`config.mk`:
```
export PLATFORM = ihp-sg13g2
export DESIGN_NAME = inv_remap
export DESIGN_NICKNAME = d
export VERILOG_FILES = /design/src/rtl/inv_remap_pkg.sv /design/src/rtl/remap_fwd_eval.sv /design/src/rtl/inv_remap.sv
export SDC_FILE = /design/constraint.sdc
export NUM_CORES = 1
export LEC_CHECK = 0
export ABC_AREA = 1
export BUFFER_PORTS_ARGS = -buffer_cell sg13g2_buf_2
export CAP_MARGIN = 20
export CORE_MARGIN = 20
export CORE_UTILIZATION = 65
export CTS_CLUSTER_DIAMETER = 50
export DETAILED_ROUTE_END_ITERATION = 10
export PLACE_DENSITY = 0.85
export SLEW_MARGIN = 20
export SYNTH_ARGS = -nofsm -noshare
export SYNTH_HDL_FRONTEND = slang
export SYNTH_SLANG_ARGS = --single-unit
```
`constraint.sdc`:
```
create_clock -name clk -period 5.8 [get_ports clk]
set_input_delay 0.58 -clock clk [delete_from_list [all_inputs] [get_ports clk]]
set_output_delay 0.58 -clock clk [all_outputs]
set_load 0.03 [all_outputs]
```
`src/rtl/inv_remap_pkg.sv`:
```
// Shared defines, node/intercept tables and FSM encodings for the piecewise-linear remap.
// Consumed by remap_fwd_eval and inv_remap (optional residual output: INV_REMAP_ERR_EN).
`ifndef INV_REMAP_SHARED_DEFINES
`define INV_REMAP_SHARED_DEFINES
`define M1_LENGTH  8
`define M2_LENGTH  7
`define NODE_NUM   5
`define PIECE_NUM  4
`define SEG1_NUM   1
`define SEG2_NUM   1
`define SEG3_NUM   1
`define SEG4_NUM   1
`define INV_IDLE   2'd0
`define INV_SEARCH 2'd1
`define INV_FINAL  2'd2
`define INV_DONE   2'd3
`endif

package inv_remap_pkg;

  // Piece p covers NODE_TBL[p] < m1 <= NODE_TBL[p+1]; intercepts chosen so f stays monotonic.
  localparam logic [`M1_LENGTH-1:0] NODE_TBL [`NODE_NUM] =
    '{8'd0, 8'd8, 8'd64, 8'd160, 8'd224};
  localparam logic [`M1_LENGTH-1:0] INTERCEPT_TBL [`PIECE_NUM] =
    '{8'd0, 8'd31, 8'd38, 8'd57};

  typedef enum logic [1:0] {
    SEG_ADD4X,
    SEG_ZERO,
    SEG_SUB8TH,
    SEG_SUB4TH
  } seg_e;

  typedef enum logic [1:0] {
    ST_IDLE   = `INV_IDLE,
    ST_SEARCH = `INV_SEARCH,
`ifdef INV_REMAP_ERR_EN
    ST_FINAL  = `INV_FINAL,
`endif
    ST_DONE   = `INV_DONE
  } inv_state_e;

  // Pieces are grouped by segment type in table order.
  function automatic seg_e piece_seg(input int p);
    if (p < `SEG1_NUM) return SEG_ADD4X;
    if (p < `SEG1_NUM + `SEG2_NUM) return SEG_ZERO;
    if (p < `SEG1_NUM + `SEG2_NUM + `SEG3_NUM) return SEG_SUB8TH;
    return SEG_SUB4TH;
  endfunction

endpackage

```
`src/rtl/remap_fwd_eval.sv`:
```
// Combinational forward remap f(m1): per-piece adder plus intercept, wrapped to M1_W bits, then halved.
// Shared by the inverse search and the forward path.
module remap_fwd_eval
  import inv_remap_pkg::*;
#(
  parameter int M1_W = `M1_LENGTH,
  parameter int M2_W = `M2_LENGTH
) (
  input  logic [M1_W-1:0] m1_i,
  output logic [M2_W-1:0] f_o
);

  logic [M1_W-1:0] adder;
  logic [M1_W-1:0] sum;
  logic            hit;

  // NOTE: every variable assigned in this block gets a default first, so no path leaves
  // one unassigned and no latch is inferred.
  always_comb begin
    adder = '0;
    sum   = m1_i;
    hit   = 1'b0;
    for (int p = 0; p < `PIECE_NUM; p++) begin
      if (!hit && (m1_i > M1_W'(NODE_TBL[p])) && (m1_i <= M1_W'(NODE_TBL[p+1]))) begin
        hit = 1'b1;
        unique case (piece_seg(p))
          SEG_ADD4X:  adder = m1_i << 2;
          SEG_ZERO:   adder = '0;
          SEG_SUB8TH: adder = M1_W'(0) - (m1_i >> 3);
          SEG_SUB4TH: adder = M1_W'(0) - (m1_i >> 2);
          default:    adder = '0;
        endcase
        sum = m1_i + adder + M1_W'(INTERCEPT_TBL[p]);
      end
    end
    f_o = sum[M1_W-1:1];
  end

endmodule

```
`src/rtl/inv_remap.sv`:
```
// Inverse remap: successive-approximation search for the largest m1 with f(m1) <= target.
// Define INV_REMAP_ERR_EN to add the FINAL state and the out_err residual port.
module inv_remap
  import inv_remap_pkg::*;
#(
  parameter int M1_W = `M1_LENGTH,
  parameter int M2_W = `M2_LENGTH
) (
  input  logic            clk,
  input  logic            rst,
  input  logic            in_valid,
  output logic            in_ready,
  input  logic [M2_W-1:0] in_m2,
  output logic            out_valid,
  input  logic            out_ready,
  output logic [M1_W-1:0] out_m1
`ifdef INV_REMAP_ERR_EN
  ,
  output logic [M2_W-1:0] out_err
`endif
);

  localparam int BIT_W = (M1_W > 1) ? $clog2(M1_W) : 1;

  inv_state_e       state_q, state_d;
  logic [M2_W-1:0]  tgt_q, tgt_d;
  logic [M1_W-1:0]  res_q, res_d;
  logic [BIT_W-1:0] bit_q, bit_d;
  logic [M1_W-1:0]  trial;
  logic [M1_W-1:0]  eval_in;
  logic [M2_W-1:0]  f_val;
`ifdef INV_REMAP_ERR_EN
  logic [M2_W-1:0]  err_q, err_d;
`endif

  assign trial = res_q | (M1_W'(1) << bit_q);

  remap_fwd_eval #(
    .M1_W (M1_W),
    .M2_W (M2_W)
  ) u_fwd (
    .m1_i (eval_in),
    .f_o  (f_val)
  );

  always_comb begin
    state_d = state_q;
    tgt_d   = tgt_q;
    res_d   = res_q;
    bit_d   = bit_q;
    eval_in = trial;
`ifdef INV_REMAP_ERR_EN
    err_d   = err_q;
`endif
    unique case (state_q)
      ST_IDLE: begin
        if (in_valid) begin
          tgt_d   = in_m2;
          res_d   = '0;
          bit_d   = BIT_W'(M1_W - 1);
          state_d = ST_SEARCH;
        end
      end
      ST_SEARCH: begin
        if (f_val <= tgt_q) res_d = trial;
        if (bit_q == '0) begin
`ifdef INV_REMAP_ERR_EN
          state_d = ST_FINAL;
`else
          state_d = ST_DONE;
`endif
        end else begin
          bit_d = bit_q - BIT_W'(1);
        end
      end
`ifdef INV_REMAP_ERR_EN
      // The evaluator is shared: here it sees the settled result instead of a trial value.
      ST_FINAL: begin
        eval_in = res_q;
        err_d   = tgt_q - f_val;
        state_d = ST_DONE;
      end
`endif
      ST_DONE: begin
        if (out_ready) state_d = ST_IDLE;
      end
      default: state_d = ST_IDLE;
    endcase
  end

  // NOTE: state registers use non-blocking assignments so every register samples the
  // pre-edge values computed above, independent of statement order.
  always_ff @(posedge clk) begin
    if (rst) begin
      state_q <= ST_IDLE;
      tgt_q   <= '0;
      res_q   <= '0;
      bit_q   <= '0;
`ifdef INV_REMAP_ERR_EN
      err_q   <= '0;
`endif
    end else begin
      state_q <= state_d;
      tgt_q   <= tgt_d;
      res_q   <= res_d;
      bit_q   <= bit_d;
`ifdef INV_REMAP_ERR_EN
      err_q   <= err_d;
`endif
    end
  end

  assign in_ready  = (state_q == ST_IDLE);
  assign out_valid = (state_q == ST_DONE);
  assign out_m1    = res_q;
`ifdef INV_REMAP_ERR_EN
  assign out_err   = err_q;
`endif

endmodule
```
# Yosys cells after proc, flatten, opt, wreduce, memory -nomap -nowiden

Cells that the tools add are included.
Widths: inputs -> output; s select.

$lt $le $gt $ge: 9
Reductions and logical operators: 17
Eq/ne operators: 7
Mux-type cells: 17
$add $sub $neg: 9
Bitwise gates (word level): 1
Shifts and indexed selects: 1

Operator list:

| operator            | number |
|---|---|
| $mux 8              | 6 |
| $add 8x8->8         | 3 |
| $add 8x6->8 const B | 2 |
| $le 8x8->1 const B  | 2 |
| $pmux 8 s2          | 1 |
| $reduce_and 3->1    | 3 |
| $add 8x5->8 const B | 1 |
| $gt 8x1->1 const B  | 1 |
| $gt 8x4->1 const B  | 1 |
| $gt 8x7->1 const B  | 1 |
| $gt 8x8->1 const B  | 1 |
| $le 8x4->1 const B  | 1 |
| $le 8x7->1 const B  | 1 |
| $ne 2x2->1 const B  | 4 |
| $or 8x8->8          | 1 |
| $shl 1x3->8 const A | 1 |
| $le 7x7->1          | 1 |
| $logic_and 1x1->1   | 7 |
| $sub 1x6->7 const A | 1 |
| $mux 2              | 3 |
| $mux 3              | 2 |
| $pmux 2 s3          | 1 |
| $pmux 3 s2          | 1 |
| $sub 1x5->6 const A | 1 |
| 10 further kinds    | 14 |

Logic and storage cells: 65
Flip-flop bits (word level): 20
Output and inout port bits: 10

# Depth between registers and ports, before layout

Gate-level depths: netlist of the first run.

Depth after elaboration: 20
Gate-level depth with buffers: 27
Gate-level depth less buffers: 27

# Cells and area by module

A second synthesis of the first run with hierarchy kept.

Cell total of the unflattened synthesis: 355
Area, all modules: 3924.4 um^2

By module, submodules not included:

| module         | area each (um^2) | cells each | instances |
|---|---|---|---|
| inv_remap      | 2240.8           | 178        | 1 |
| remap_fwd_eval | 1683.6           | 177        | 1 |

# Least setup slack after synthesis of the first run

Ideal clock, no wire load.

Path kind: register to register
Start point: register bit_q[2]
End point: register res_q[0] (netlist: out_m1[0])
Library setup time: 0.118 ns
Path buffers: 1
Data arrival time: 1.854 ns
Stages on the path, launching flop included: 24
Setup slack: 3.829 ns
Cells stage by stage: dfrbpq_1 -> buf_16 -> inv_8 -> o21ai_1 -> inv_2 -> nand2_2 -> inv_2 -> nor2_2 -> a22oi_1 -> a21oi_1 -> nand2_1 -> nand3_1 -> nor2b_2 -> xnor2_1 -> nand2_2 -> nand2_1 -> nand2_1 -> nand2_1 -> nand3_1 -> nand2_1 -> nand2_2 -> nand2_2 -> nand2_1 -> nor2b_1

Longest elaborated chain between the ends: 20
Elaborated cells between the ends (all ways): 40
Classes of those cells: add/sub (8); order compare (9); eq/ne (1); shift (1); mux (9); bitwise (1); reduce/logical (11)

RTL lines:

| what                                                 | RTL line         | RTL |
|---|---|---|
| start: declaration                                   | inv_remap.sv:28  | `logic [BIT_W-1:0] bit_q, bit_d;` |
| start signal: assignment                             | inv_remap.sv:106 | `bit_q <= bit_d;` |
| $shl 1x3->8 (*)                                      | inv_remap.sv:36  | `assign trial = res_q \| (M1_W'(1) << bit_q);` |
| $or 8x8->8 (*)                                       | inv_remap.sv:36  |  |
| branches (longest 18 deep; another with $add 8x8->8) | --               |  |
| end signal: assignment                               | inv_remap.sv:105 | `res_q <= res_d;` |
| end: declaration                                     | inv_remap.sv:27  | `logic [M1_W-1:0] res_q, res_d;` |

Mark *: on every way between the ends. The select of a mux whose other input is x is not followed.
A chain may end at the register's enable or synchronous reset.

# Worst setup path in the final report of the first run

Start point: register bit_q[0]
End point: register res_q[5] (netlist: out_m1[5])

Same word-level chain as after synthesis.

==> impl_metrics.env, run 1 <==
export IMPL_result_of_the_run="finished, final reports clean"
export IMPL_setup_repair_after_global_routing_missed_its_margin="false"
export IMPL_maximum_number_of_buffers_from_clock_root_to_sink=2
export IMPL_arrival_ps=2820
export IMPL_peakVddDrop_mv=3.91
export IMPL_cts_h_tree_depth=2
export IMPL_hold_path_class="reg2reg"
export IMPL_number_of_standard_cell_rows_in_the_floorplan=19
export IMPL_synth_comb_area_leader="simple AND/OR/NAND/NOR gates"
export IMPL_insertedDiodeCount=0
export IMPL_post_route_cells_drive_above_1_share_pct=17.1
export IMPL_ys_flop_type="dfrbpq_1"
export IMPL_drv_fanout=0
export IMPL_drt_iter0_markers=162
export IMPL_commonest_cells_after_routing_fill_and_taps_aside="nand2_1, inv_1, nand3_1"
export IMPL_remaining_drc_errors=0
export IMPL_routabilityCongestion=0.490
export IMPL_period_share_pct=47.5
export IMPL_first_pass_grt_wire_length_mm=12.9
export IMPL_postLayoutCoreUtil_pct=77.9
export IMPL_postSynthRegisterBits=20
export IMPL_routed_wire_length_mm=7.86
export IMPL_clock_tree_from_tritoncts="done"
export IMPL_gr_usage_all_layers_pct=7.90
export IMPL_critPathMaxFanout=8
export IMPL_synth_xor_xnor_area_share_pct=3.65
export IMPL_synth_compound_area_share_pct=15.1
export IMPL_dr_total_vias=2414
export IMPL_post_synth_mux_area_share_pct=0
export IMPL_worstSkewPairLatency_ps=190
export IMPL_cts_root_buffer="buf_4"
export IMPL_worst_setup_path_end_kind="flop"
export IMPL_design_die_area_um2=14000
export IMPL_netlist_top_cells_area="dfrbpq_1, nand2_1, nand3_1, nand2_2, inv_1"
export IMPL_timing_setup_tns_ps=0
export IMPL_seq_area_frac_synth_pct=24.6
export IMPL_number_of_clock_buffers_inserted_by_tritoncts=5
export IMPL_clk_pin_slew_worst_paths_ps=40
export IMPL_synth_area_um2=3980
export IMPL_achievable_frequency_mhz=363
export IMPL_synth_top_cell_area_share_pct=24.6
export IMPL_ctsHoldBuffers=0
export IMPL_grt_start_max_net_pins=9
export IMPL_die_width_um=118
export IMPL_first_global_vias=2303
export IMPL_routed_wire_per_std_cell_um=18.9
export IMPL_clock_skew_final_ps=6.60
export IMPL_ys_warnings_count=1
export IMPL_synth_cell_types=28
export IMPL_power_static_leakage_nw=97.5
export IMPL_tmin_final_ps=2760
export IMPL_total_clock_sinks=20
export IMPL_postCtsResizedCells=0
export IMPL_metal3_length_mm=3.50
export IMPL_wl_metal4_um=441
export IMPL_cts_post_setup_buffers_inserted=0
export IMPL_synth_simple_gate_area_share_pct=46.5
export IMPL_power_per_cell_area_nw_per_um2=197
export IMPL_ios=21
export IMPL_slew_at_the_pin_closest_to_its_max_slew_limit_ps=335
export IMPL_viasPerCell=5.82
export IMPL_number_of_failing_setup_endpoints_in_the_final_timing_report=0
export IMPL_syn_instance_count=366
export IMPL_antenna_left=0
export IMPL_dp_final_hpwl_mm=6.42
export IMPL_coreArea_um2=5580
export IMPL_synthToLayoutAreaGrowth_pct=9.39
export IMPL_maxCapViolations=0
export IMPL_synthesis_area_per_instance_um2=10.9
export IMPL_crit_type="reg2reg"
export IMPL_relSlewSlack_pct=86.6
export IMPL_cp_start_kind="flop"
export IMPL_taps=0
export IMPL_grt_overflow=0
export IMPL_final_net_count=428
export IMPL_grt_antenna_before_repair=0
export IMPL_initial_core_util_pct=71.2
export IMPL_drt_pass1_iterations=4
export IMPL_worst_ep_required_time_ps=5860
export IMPL_drt_metal2_wl_mm=3.87
export IMPL_timing_max_transition_violations_final=0
export IMPL_layout_cells_most_common="nand2_1"
export IMPL_dieHeight_um=118
export IMPL_yosysTopAreaCell="dfrbpq_1"
export IMPL_numPortBuffers=20
export IMPL_timing_hold_violations_final=0
-- through the flow --
step / setup slack [ps] / hold WS [ps] / std cells / instance area (um2) / power, mW
after floorplan: 3830 / 275 / 385 / 4120 / 0.677
after global placement: 3200 / 294 / 410 / 4280 / 0.775
after detailed placement: 3130 / 302 / 410 / 4280 / 0.785
after CTS: 3100 / 315 / 415 / 4350 / 0.851
after global routing: 2760 / 327 / 415 / 4350 / 0.926
final: 3040 / 314 / 415 / 4350 / 0.857
-- power breakdown --
group	total, mW	internal (mW)	switching (mW)
Sequential	0.228	0.216	0.0127
Combinational	0.569	0.203	0.366
Clock	0.0605	0.0316	0.0288
Total	0.857	0.450	0.407
-- layer usage --
| layer | part of all wire, % | GRT usage, % |
|---|---|---|
| Metal2 | 49 | 19.5 |
| Metal3 | 44 | 12.9 |
| Metal4 | 5.6 | 0 |
| Metal5 | 0.60 | 0 |
-- logic make-up after synthesis --
kind of cell	count (synthesis)
xor+xnor	10
compound gates	58
simple gates	222
buf+inv	55
flops	20
other cells	1
-- synthesized netlist by cell type, types with 6 or more instances --
library cell / n
nor2b_1: 13
a21oi_1: 24
a21oi_2: 6
nand3_1: 41
inv_2: 6
nand2_2: 23
dfrbpq_1: 20
nor2_2: 8
nor2_1: 29
nand2_1: 96
inv_1: 41
xnor2_1: 8
nand2b_1: 6
o21ai_1: 17
-- layout make-up --
class | instances | area, um2
timing repair buffer | 31 | 261
multi-input combinational | 290 | 2600
sequential | 20 | 980
tie | 20 | 145
clock buffer | 5 | 72.6
inverter | 49 | 296
fill | 283 | 1230
-- final timing paths --
path | start | end | slack, ps | cells past startpoint
setup / recovery | bit_q[0] | out_m1[5] | 3040 | 24
hold / removal | tgt_q[3] | tgt_q[3] | 310 | 2
setup reg to reg | bit_q[0] | out_m1[5] | 3040 | 24
hold reg to reg | tgt_q[3] | tgt_q[3] | 310 | 2
-- registers in the layout, indices dropped and copies added (netlist names) --
signal / flops
bit_q: 3
out_m1: 8
state_q: 2
tgt_q: 7
-- worst max-delay path: stages (launching register included) --
cell and delay, ps:
dfrbpq_1 180, buf_1 180, nor2_2 130, a21oi_2 120, buf_1 190, nand2_1 90, nand3_1 80, nand3_1 160
o21ai_1 210, nand2_1 120, nand3_1 60, nand2_1 60, a21oi_1 110, nand3_1 90, nand2_1 50, nor2_1 30
nor2b_1 50, nand2_1 50, nand3_1 50, nand2_1 60, nand2_2 50, buf_1 140, nand2_2 140, nand2_1 80
nor2b_1 120
No activity file was read; power rests on OpenSTA's default activity.
==> inputs of run 2 (changes only) <==
Settings changed: CORE_UTILIZATION 65 to 62, PLACE_DENSITY 0.85 to 0.82.
Clock period 5.8 ns to 2.83 ns, I/O delays scaled along.
==> run 2 against run 1 <==
  * Via count shrank 1.9%
  * Non-clock buffer count grew 4
  * Clock power grew 110%
  * Clock skew shrank 0.64 ps
  * Largest cell class unchanged
  * Combinational power grew 100%
  * Register-to-register slack lost 2800 ps
  * Sequential cell count is the same
  * Design area grew 0.67%
  * Sequential power grew 110%
==> impl_metrics.env, run 2 (synthesis results as in run 1) <==
export IMPL_cts_root_buffer="buf_4"
export IMPL_wl_metal4_um=307
export IMPL_critPathMaxFanout=8
export IMPL_dieHeight_um=120
export IMPL_slew_at_the_pin_closest_to_its_max_slew_limit_ps=236
export IMPL_commonest_cells_after_routing_fill_and_taps_aside="nand2_1, inv_1, nand3_1"
export IMPL_clock_tree_from_tritoncts="done"
export IMPL_metal3_length_mm=3.40
export IMPL_final_net_count=432
export IMPL_worst_ep_required_time_ps=2890
export IMPL_largest_register_ff_count=8
export IMPL_power_switching_uw=833
export IMPL_initial_core_util_pct=66.1
export IMPL_timing_critical_path_max_delay_family="simple AND/OR/NAND/NOR gates"
export IMPL_worst_setup_path_end_kind="flop"
export IMPL_drt_metal2_wl_mm=4.18
export IMPL_grt_overflow=0
export IMPL_timing_setup_tns_ps=0
export IMPL_timing_reg2reg_setup_slack_ps=280
export IMPL_routabilityCongestion=0.485
export IMPL_ios=21
export IMPL_grt_start_max_net_pins=9
export IMPL_cts_h_tree_depth=2
export IMPL_peakVddDrop_mv=8.36
export IMPL_sw_frac_of_total_pct=47.3
export IMPL_slowest_delay_ps=230
export IMPL_number_of_failing_setup_endpoints_in_the_final_timing_report=0
export IMPL_dp_final_hpwl_mm=6.51
export IMPL_drt_pass1_iterations=4
export IMPL_synthToLayoutAreaGrowth_pct=10.1
export IMPL_number_of_clock_buffers_inserted_by_tritoncts=5
export IMPL_worstSkewPairLatency_ps=190
export IMPL_dr_total_vias=2367
export IMPL_gr_usage_all_layers_pct=7.88
export IMPL_setup_repair_after_global_routing_missed_its_margin="false"
export IMPL_drv_fanout=0
export IMPL_postLayoutCoreUtil_pct=72.7
export IMPL_total_clock_sinks=20
export IMPL_seq_power_share_pct=26.7
export IMPL_antenna_left=0
export IMPL_viasPerCell=5.65
export IMPL_arrival_ps=2610
export IMPL_crit_path_top_delay_cell="dfrbpq_1"
export IMPL_power_static_leakage_nw=120
export IMPL_number_of_buffer_and_inverter_stages_on_the_critical_path=2
export IMPL_grt_antenna_before_repair=0
export IMPL_layout_cells_most_common="nand2_1"
export IMPL_cp_start_kind="flop"
export IMPL_clkPwrFrac_pct=7.2
export IMPL_maxCapViolations=0
export IMPL_routed_wire_per_std_cell_um=18.9
export IMPL_design_die_area_um2=14400
export IMPL_routed_wire_length_mm=7.94
export IMPL_worst_path_cell_chain="buf_1 -> nor2_2 -> nand2_1 -> nand2_2 -> nor2_1 -> nand2_2 -> nand2_1 -> nand3_1 -> nand2_1 -> nand2b_1 -> nand2_1 -> inv_1 -> nand2_1 -> nand2_1 -> a21oi_1 -> a21o_1 -> nor2b_1 -> nand2_1 -> nand3_1 -> nand2_1 -> nand2_2 -> nand2_2 -> nand2_1 -> nor2b_1"
export IMPL_timing_max_transition_violations_final=0
export IMPL_clk_pin_slew_worst_paths_ps=40
export IMPL_ctsHoldBuffers=0
export IMPL_period_share_pct=90.3
export IMPL_total_power_mw=1.76
export IMPL_taps=0
export IMPL_coreArea_um2=6020
export IMPL_first_global_vias=2300
export IMPL_maximum_number_of_buffers_from_clock_root_to_sink=2
export IMPL_clock_skew_final_ps=5.97
export IMPL_result_of_the_run="finished, final reports clean"
export IMPL_drt_iter0_markers=97
export IMPL_crit_type="reg2reg"
export IMPL_power_internal_uw=927
export IMPL_power_per_cell_area_nw_per_um2=402
export IMPL_achievable_frequency_mhz=392
export IMPL_final_fill_count=339
export IMPL_cp_common_cell="nand2_1"
export IMPL_die_width_um=120
export IMPL_relSlewSlack_pct=90.6
export IMPL_share_of_power_burned_in_combinational_logic_pct=66.1
export IMPL_first_pass_grt_wire_length_mm=12.9
export IMPL_numPortBuffers=20
export IMPL_tmin_final_ps=2550
export IMPL_hold_path_class="in2reg"
export IMPL_insertedDiodeCount=0
export IMPL_remaining_drc_errors=0
export IMPL_post_route_cells_drive_above_1_share_pct=16.9
export IMPL_timing_hold_violations_final=0
export IMPL_number_of_standard_cell_rows_in_the_floorplan=20
export IMPL_top_signal_layer_used="Metal5"
run 2: changes by cell type in the layout (fill, tap and decap cells not counted):
cell	change
buf_1	+4
run 2: timing repair:
action	4_1_cts	5_1_grt
endpoints found under the hold margin	0	0
setup buffers	0	3
setup endpoints to repair	0	3
resized for setup	0	0
run 2: stage by stage:
stage	instances	setup slack (ps)	area, um2	hold WS (ps)
2_1_floorplan	385	859	4120	275
3_3_place_gp	411	405	4290	293
3_5_place_dp	411	323	4290	302
4_1_cts	416	281	4360	236
5_1_grt	419	8.43	4380	244
6_report	419	276	4380	245
run 2: area by class of cell:
type | instances | area, um2 | area share (%)
multi-input combinational | 290 | 2600 | 59.3
sequential | 20 | 980 | 22.4
clock buffer | 5 | 72.6 | 1.66
tie | 20 | 145 | 3.31
timing repair buffer | 35 | 290 | 6.63
inverter | 49 | 296 | 6.75
run 2: power groups by stage:
stage | registers [mW] | clock network, mW | logic, mW
6_report | 0.470 | 0.127 | 1.16
5_1_grt | 0.475 | 0.142 | 1.29
4_1_cts | 0.470 | 0.131 | 1.15
3_5_place_dp | 0.475 | 0 | 1.14
3_3_place_gp | 0.474 | 0 | 1.12
2_1_floorplan | 0.488 | 0 | 0.899
run 2: worst paths after layout:
kind | from | endpoint | cells after the start
setup / recovery | bit_q[0] | out_m1[5] | 24
hold / removal | rst | bit_q[0] | 2
setup reg to reg | bit_q[0] | out_m1[5] | 24
hold reg to reg | tgt_q[4] | tgt_q[4] | 2
run 2: metal layers:
layer   vias up  GRT usage, %
Metal5        -             0
Metal4        2             0
Metal3       66          12.3
Metal2     1029          20.2
Metal1     1270             -
==> inputs of run 3 (changes only) <==
Settings changed: PLACE_DENSITY 0.82 to not set, PLACE_DENSITY_LB_ADDON set to 0.08.
==> run 3 against run 2 <==
  * Fmax up 1.2%
  * Wire length is essentially flat
  * Clock skew grew 1.2 ps
  * First-iteration DRC count is 66% higher
  * Clock-buffer cell count unchanged
  * Sequential share of layout area barely moved
  * Utilization rose by 0.060 points
  * Largest power group unchanged
  * Highest routed layer unchanged
==> impl_metrics.env, run 3 (synthesis results as in run 1) <==
export IMPL_synthToLayoutAreaGrowth_pct=10.2
export IMPL_numPortBuffers=20
export IMPL_drt_iter0_markers=161
export IMPL_dp_final_hpwl_mm=6.42
export IMPL_worstSkewPairLatency_ps=190
export IMPL_clock_skew_final_ps=7.14
export IMPL_first_global_vias=2365
export IMPL_result_of_the_run="finished, final reports clean"
export IMPL_peakVddDrop_mv=3.62
export IMPL_insertedDiodeCount=0
export IMPL_viasPerCell=5.84
export IMPL_dp_worst_setup_slack_ps=256
export IMPL_ctsHoldBuffers=0
export IMPL_dr_total_vias=2449
export IMPL_holdPathStages=2
export IMPL_die_width_um=120
export IMPL_number_of_failing_setup_endpoints_in_the_final_timing_report=0
export IMPL_ios=21
export IMPL_area_of_placed_instances_um2=4290
export IMPL_routabilityCongestion=0.477
export IMPL_remaining_drc_errors=0
export IMPL_crit_path_top_delay_cell="dfrbpq_1"
export IMPL_power_static_leakage_nw=124
export IMPL_clock_tree_from_tritoncts="done"
export IMPL_total_clock_sinks=20
export IMPL_taps=0
export IMPL_clk_pin_slew_worst_paths_ps=40
export IMPL_crit_type="reg2reg"
export IMPL_gr_usage_all_layers_pct=8.21
export IMPL_commonest_cells_after_routing_fill_and_taps_aside="nand2_1, inv_1, nand3_1"
export IMPL_final_cells=419
export IMPL_worst_setup_path_end_kind="flop"
export IMPL_setup_repair_after_global_routing_missed_its_margin="false"
export IMPL_tmin_final_ps=2520
export IMPL_timing_hold_violations_final=0
export IMPL_worst_ep_required_time_ps=2900
export IMPL_crit_cells=27
export IMPL_first_pass_grt_wire_length_mm=13.5
export IMPL_drt_pass1_iterations=4
export IMPL_total_power_mw=1.77
export IMPL_dieHeight_um=120
export IMPL_timing_reg2reg_setup_slack_ps=310
export IMPL_timing_max_transition_violations_final=0
export IMPL_critPathMaxFanout=7
export IMPL_timing_critical_path_max_delay_family="simple AND/OR/NAND/NOR gates"
export IMPL_grt_overflow=0
export IMPL_routed_wire_per_std_cell_um=19.0
export IMPL_power_per_cell_area_nw_per_um2=404
export IMPL_post_route_cells_drive_above_1_share_pct=17.4
export IMPL_post_route_cell_area_um2=4390
export IMPL_drv_fanout=0
export IMPL_minimum_hold_slack_ps=250
export IMPL_number_of_standard_cell_rows_in_the_floorplan=20
export IMPL_cts_h_tree_depth=2
export IMPL_grt_start_max_net_pins=9
export IMPL_largest_register_ff_count=8
export IMPL_relSlewSlack_pct=90.6
export IMPL_arrival_ps=2600
export IMPL_slowest_delay_ps=210
export IMPL_routed_wire_length_mm=7.94
export IMPL_timing_setup_tns_ps=0
export IMPL_final_net_count=432
export IMPL_r2r_cells=27
export IMPL_number_of_buffer_and_inverter_stages_on_the_critical_path=4
export IMPL_coreArea_um2=6020
export IMPL_postLayoutCoreUtil_pct=72.8
export IMPL_cp_common_cell="nand2_1"
export IMPL_layout_cells_most_common="nand2_1"
export IMPL_slew_at_the_pin_closest_to_its_max_slew_limit_ps=235
export IMPL_final_fill_count=310
export IMPL_initial_core_util_pct=66.1
export IMPL_period_share_pct=89.2
export IMPL_cp_start_kind="flop"
export IMPL_hold_path_class="in2reg"
export IMPL_design_die_area_um2=14400
export IMPL_final_critical_path_setup_slack_ps=306
export IMPL_maximum_number_of_buffers_from_clock_root_to_sink=2
export IMPL_achievable_frequency_mhz=396
export IMPL_antenna_left=0
export IMPL_grt_antenna_before_repair=0
export IMPL_number_of_clock_buffers_inserted_by_tritoncts=5
export IMPL_post_place_cells=411
export IMPL_cts_root_buffer="buf_4"
export IMPL_maxCapViolations=0
==> run 3: final cells by class <==
class                      instances  area [um2]  area share [%]
clock buffer                       5        72.6            1.65
inverter                          49         296            6.74
sequential                        20         980            22.3
tie                               20         145            3.31
timing repair buffer              35         294            6.70
multi-input combinational        290        2600            59.2
==> run 3: timing repair <==
action,CTS,global route
setup buffers,0,3
endpoints found under the setup margin,0,8
resized for setup,0,2
==> run 3: metal layers <==
layer	GRT usage, %	vias to the layer above	wire [um]
Metal1	-	1275	-
Metal5	0	-	5
Metal2	20.5	1069	3800
Metal4	0	2	501
Metal3	13.2	103	3630
==> run 3: worst paths after layout <==
kind,start,endpoint
setup / recovery,bit_q[0],out_m1[4]
hold / removal,rst,bit_q[0]
setup reg to reg,bit_q[0],out_m1[4]
hold reg to reg,tgt_q[4],tgt_q[4]
==> run 3: where the power goes <==
part | total, mW | internal, mW | switching (mW)
combinational | 1.17 | 0.425 | 0.750
clock | 0.128 | 0.0649 | 0.0633
sequential | 0.469 | 0.442 | 0.0274
